$ cat config.mk
export PLATFORM = ihp-sg13g2
export DESIGN_NAME = pc_adder_sequencer_flat
export DESIGN_NICKNAME = d
export VERILOG_FILES = /design/src/rtl/pc_adder_sequencer_if.sv /design/src/rtl/pc_adder_sequencer.sv /design/src/flat_wrapper.sv
export SDC_FILE = /design/constraint.sdc
export NUM_CORES = 1
export LEC_CHECK = 0
export ABC_CLOCK_PERIOD_IN_PS = 2600
export BUFFER_PORTS_ARGS = -buffer_cell sg13g2_buf_2
export CAP_MARGIN = 20
export CORE_MARGIN = 25
export CORE_UTILIZATION = 40
export CTS_CLUSTER_DIAMETER = 50
export CTS_CLUSTER_SIZE = 7
export DETAILED_ROUTE_END_ITERATION = 10
export PLACE_DENSITY = 0.68
export RECOVER_POWER = 50
export SETUP_SLACK_MARGIN = 0.4
export SYNTH_ARGS = -nofsm -noshare
export SYNTH_HDL_FRONTEND = slang
export SYNTH_SLANG_ARGS = --single-unit
$ cat constraint.sdc
create_clock -name clk -period 2.6 [get_ports clk]
set_input_delay 0.52 -clock clk [delete_from_list [all_inputs] [get_ports clk]]
set_output_delay 0.52 -clock clk [all_outputs]
set_load 0.005 [all_outputs]
$ cat src/rtl/pc_adder_sequencer_if.sv
`default_nettype none
// ============================================================================
// Module      : pc_adder_sequencer_if
// Description : Bundles the fetch-side request signals, the shared PC-adder
//               bus and the PC/status outputs of the PC adder sequencer.
//               master : the sequencer (drives adder operands, pc, busy,
//                        redirect; receives requests and the adder sum).
//               slave  : fetch stage plus external adder (drives requests and
//                        the sum; observes operands and PC).
// Signals     : stall, branch_req, branch_offset[15:0], jump_req,
//               jump_target[25:0], add_a[31:0], add_b[31:0], add_sum[31:0],
//               pc[31:0], busy, redirect
// Revision    : 1.0 - initial release
// ============================================================================
interface pc_adder_sequencer_if;
    logic        stall;
    logic        branch_req;
    logic [15:0] branch_offset;
    logic        jump_req;
    logic [25:0] jump_target;
    logic [31:0] add_a;
    logic [31:0] add_b;
    logic [31:0] add_sum;
    logic [31:0] pc;
    logic        busy;
    logic        redirect;

    modport master (
        input  stall, branch_req, branch_offset, jump_req, jump_target, add_sum,
        output add_a, add_b, pc, busy, redirect
    );

    modport slave (
        output stall, branch_req, branch_offset, jump_req, jump_target, add_sum,
        input  add_a, add_b, pc, busy, redirect
    );
endinterface
`default_nettype wire

$ cat src/rtl/pc_adder_sequencer.sv
`default_nettype none
// ============================================================================
// Module      : pc_adder_sequencer
// Description : Owns the MIPS program counter and time-shares one external
//               32-bit adder between PC+4 and branch-target computation.
//               Sequential and jump updates take one cycle; a taken branch
//               takes two (PC+4 captured first, then PC+4 + offset*4).
// Ports       : clk    - clock, rising edge
//               rst_n  - asynchronous active-low reset
//               bus    - pc_adder_sequencer_if.master (requests, adder bus,
//                        pc / busy / redirect outputs)
// Revision    : 1.0 - initial release
// ============================================================================
module pc_adder_sequencer #(
    parameter logic [31:0] RESET_PC = 32'h0000_3000,
    parameter logic [31:0] INC      = 32'd4
) (
    input  wire                        clk,
    input  wire                        rst_n,
    pc_adder_sequencer_if.master       bus
);

    // Two-bit one-hot style encoding so corrupted values are recognisable
    // and steered back to RUN.
    localparam logic [1:0] c_st_run = 2'b01;
    localparam logic [1:0] c_st_br2 = 2'b10;

    logic [1:0]  r_state;
    logic [31:0] r_pc;
    logic [31:0] r_pc4_q;
    logic [15:0] r_off_q;
    logic        r_redirect;

    logic [31:0] w_add_a;
    logic [31:0] w_add_b;

    // Adder operands depend only on state and registers, never on the
    // request inputs, so the external adder path stays short.
    always_comb begin
        w_add_a = r_pc;
        w_add_b = INC;
        if (r_state == c_st_br2) begin
            w_add_a = r_pc4_q;
            w_add_b = {{14{r_off_q[15]}}, r_off_q, 2'b00};
        end
    end

    always_ff @(posedge clk or negedge rst_n) begin
        if (!rst_n) begin
            r_state    <= c_st_run;
            r_pc       <= RESET_PC;
            r_pc4_q    <= 32'd0;
            r_off_q    <= 16'd0;
            r_redirect <= 1'b0;
        end else begin
            case (r_state)
                c_st_run: begin
                    r_redirect <= 1'b0;
                    if (!bus.stall) begin
                        if (bus.jump_req) begin
                            // Region bits come from PC+4, not the current PC.
                            r_pc       <= {bus.add_sum[31:28], bus.jump_target, 2'b00};
                            r_redirect <= 1'b1;
                        end else if (bus.branch_req) begin
                            // First half of a branch: save PC+4 and the offset;
                            // PC holds until the target is summed next cycle.
                            r_pc4_q <= bus.add_sum;
                            r_off_q <= bus.branch_offset;
                            r_state <= c_st_br2;
                        end else begin
                            r_pc <= bus.add_sum;
                        end
                    end
                end
                c_st_br2: begin
                    if (!bus.stall) begin
                        r_pc       <= bus.add_sum;
                        r_redirect <= 1'b1;
                        r_state    <= c_st_run;
                    end
                end
                default: begin
                    r_state    <= c_st_run;
                    r_redirect <= 1'b0;
                end
            endcase
        end
    end

    assign bus.add_a    = w_add_a;
    assign bus.add_b    = w_add_b;
    assign bus.pc       = r_pc;
    assign bus.busy     = (r_state == c_st_br2);
    assign bus.redirect = r_redirect;

endmodule
`default_nettype wire

$ cat src/flat_wrapper.sv
// flat-port wrapper written by rule: the top's interface ports become plain ports
module pc_adder_sequencer_flat 
#(
    parameter logic [31:0] RESET_PC = 32'h0000_3000,
    parameter logic [31:0] INC      = 32'd4
)
  (clk, rst_n, bus_stall, bus_branch_req, bus_branch_offset, bus_jump_req, bus_jump_target, bus_add_sum, bus_add_a, bus_add_b, bus_pc, bus_busy, bus_redirect);
  pc_adder_sequencer_if bus_i ();
  input  wire clk;
  input  wire rst_n;
  input wire logic [$bits(bus_i.stall)-1:0] bus_stall;
  input wire logic [$bits(bus_i.branch_req)-1:0] bus_branch_req;
  input wire logic [$bits(bus_i.branch_offset)-1:0] bus_branch_offset;
  input wire logic [$bits(bus_i.jump_req)-1:0] bus_jump_req;
  input wire logic [$bits(bus_i.jump_target)-1:0] bus_jump_target;
  input wire logic [$bits(bus_i.add_sum)-1:0] bus_add_sum;
  output wire logic [$bits(bus_i.add_a)-1:0] bus_add_a;
  output wire logic [$bits(bus_i.add_b)-1:0] bus_add_b;
  output wire logic [$bits(bus_i.pc)-1:0] bus_pc;
  output wire logic [$bits(bus_i.busy)-1:0] bus_busy;
  output wire logic [$bits(bus_i.redirect)-1:0] bus_redirect;
  assign bus_i.stall = bus_stall;
  assign bus_i.branch_req = bus_branch_req;
  assign bus_i.branch_offset = bus_branch_offset;
  assign bus_i.jump_req = bus_jump_req;
  assign bus_i.jump_target = bus_jump_target;
  assign bus_i.add_sum = bus_add_sum;
  assign bus_add_a = bus_i.add_a;
  assign bus_add_b = bus_i.add_b;
  assign bus_pc = bus_i.pc;
  assign bus_busy = bus_i.busy;
  assign bus_redirect = bus_i.redirect;
  pc_adder_sequencer #(.RESET_PC(RESET_PC), .INC(INC)) u_core (.clk(clk), .rst_n(rst_n), .bus(bus_i));
endmodule
==> run metrics <==
Ant. Diodes=0; most frequent cells in the layout=150 x buf_2, 132 x mux2_1, 83 x dfrbpq_1; Power Density=about 380 mW/mm^2; gpl congestion=0.598; Crit path required time=between 2 and 2.5 ns; Metal3 WL=8480 um; Core Box Area=0.0177 mm^2; fin nets=between 500 and 600; CP arrival=1.49 ns; total gr overflow=0; fmax=499 MHz; CTS tree=done; share of layout cells above drive strength 1=0.340; Syn Area/Cell=~25 um^2; I/O pin total=roughly 180; via count=about 2700; status=finished with violations; register area share after synthesis=0.562; Setup Viol. Count Final=0; Worst setup EP type=primary output; Post-Syn Instances=just under 300; Root Buffer=buf_4; most common cell after layout, fill and taps aside=buf_2; Hold Buf Count CTS=0; Die Ht=roughly 180 um; IO buf count=~170; critical path type=register to primary output; post-cts repair resize count=0; tap cells=0; H-tree lvl count=4; yosys warns=1; Metal4 WL post-DR=between 15 and 20 um; filler instances=approximately 1000; vias in the first global route=roughly 3200; worst hold slack=roughly 0.32 ns; GRT Util Overall=0.0662; FF+latch count, synth=between 80 and 90; final setup skew=roughly 0.0057 ns; area growth from synthesis to layout=26.5%; CP max FO=8; routed wire length=about 17000 um; Final Cycle Share=0.771; initial DRC count=98; CTS Sinks=83; setup TNS=0 ns; Hold Path Class=register to register; clk slew on worst S/H paths=0.04 ns; CTS max path bufs=2; max-fanout violation count=1; WL Metal2=between 8000 and 9000 um; post-route minimum period=approximately 2.0 ns; Syn Std Cell Area=just over 0.007 mm^2; die width=approximately 180 um; Via-to-Cell Ratio=5.42; HPWL after DPL=14000 um; final hold vios=0; CP startpoint kind=register; RSZ-0062 raised after global routing=no; largest net degree at the start of global routing=17; global-route wire length before repair=24300 um; WL/cell=between 30 and 40 um; Slew @ Worst Pin=0.374 ns; Peak VDD IR=about 0.0032 V; cts bufs inserted=17; worst-skew pair later-pin latency=~0.34 ns; Slew Viols, Final=0; num rows=35; postcts setup bufs=0; die area=0.0341 mm^2; failing checks=fanout limit; initial antenna violation count=0; Pre-antenna DRT Iters=4; drt drc=0; P_leak=594 nW; final antenna-violating net count=0; Initial Util=0.409; Yosys cell types=22; Max Cap Viol=0; Slew HR=0.851
per-layer routing:
| layer | vias up | track usage | share of wire |
|---|---|---|---|
| Metal5 | - | 0 | 0 |
| Metal2 | 1232 | 0.147 | 0.50 |
| Metal1 | 1487 | - | - |
| Metal3 | 6 | 0.121 | 0.50 |
| Metal4 | 0 | 0 | 0.0011 |
layout make-up:
type                    count  area [um^2]  area share
flip-flops and latches     83         4070       0.444
multi-input cells         172         2780       0.304
tie cells                   2         14.5     0.00158
clock buffers              17          392      0.0428
clock inverters            13         70.8     0.00773
repair buffers            212         1810       0.198
inverters                   4         23.6     0.00258
worst max-delay path, cell delays in order, from the launching register on:
cell	delay, ns
dfrbpq_1	0.19
nand2_1	0.15
buf_1	0.23
buf_1	0.28
mux2_1	0.22
buf_2	0.09
worst paths after layout:
path	startpoint	end	slack (ns)	cells past startpoint
setup / recovery	u_core.r_state[1]	bus_add_a[25]	0.59	5
hold / removal	u_core.r_off_q[9]	u_core.r_off_q[9]	0.32	1
setup reg to reg	u_core.r_state[1]	u_core.bus.pc[2]	0.97	5
hold reg to reg	u_core.r_off_q[9]	u_core.r_off_q[9]	0.32	1
max in group asynchronous	rst_n	u_core.bus.pc[3]	1.31	4
min in group asynchronous	rst_n	u_core.r_pc4_q[13]	0.53	1
synthesized netlist by cell type:
library cell  number  area [um^2]
mux2_1           132         2400
dfrbpq_1          83         4070
and2_1            17          154
buf_1             16          116
buf_4              8          116
buf_2              5         45.4
a21oi_1            4         36.3
buf_8              3         70.8
inv_1              3         16.3
nand2_1            3         21.8
o21ai_1            3         27.2
and3_1             2         25.4
mux2_2             2         39.9
nand2_2            2         21.8
nor2_1             2         14.5
a21oi_2            1         14.5
inv_2              1         7.26
nand2b_1           1         9.07
nor2b_2            1         12.7
nor3_1             1         9.07
or3_1              1         12.7
tielo              1         7.26
sequential cells by signal, indices dropped and copies added, names as in the netlist:
signal / count
u_core.bus.pc: 32
u_core.bus.redirect: 1
u_core.r_off_q: 16
u_core.r_pc4_q: 32
u_core.r_state: 2
kinds of logic (layout without fill, tap and decap cells):
kind of cell           after synthesis  count (layout)  share of synthesized area
multiplexers                       134             134                      0.336
flip-flops                          83              83                      0.562
buffers and inverters               36             246                     0.0514
AND/OR/NAND/NOR                     30              30                     0.0388
AO/OA/AOI/OAI                        8               8                     0.0108
other                                1               2                    0.00100
per-stage QoR:
step / instances / power, mW / cell area, um^2 / utilization / worst slack (ns)
floorplan: 293 / 2.43 / 7250 / - / 1.30
global route: 503 / 3.65 / 9160 / 0.517 / 0.465
global placement: 473 / 2.71 / 8760 / 0.494 / 0.977
CTS: 503 / 3.55 / 9220 / 0.520 / 0.628
finish: 503 / 3.50 / 9160 / 0.517 / 0.594
detailed placement: 473 / 2.72 / 8760 / 0.494 / 0.951
report_power, final:
part / internal [mW] / total [mW] / switching, mW
Combinational: 0.331 / 0.518 / 0.187
Clock: 0.479 / 0.823 / 0.344
Sequential: 2.06 / 2.16 / 0.101
Total: 2.87 / 3.50 / 0.633
(Power assumes the default switching activity.)
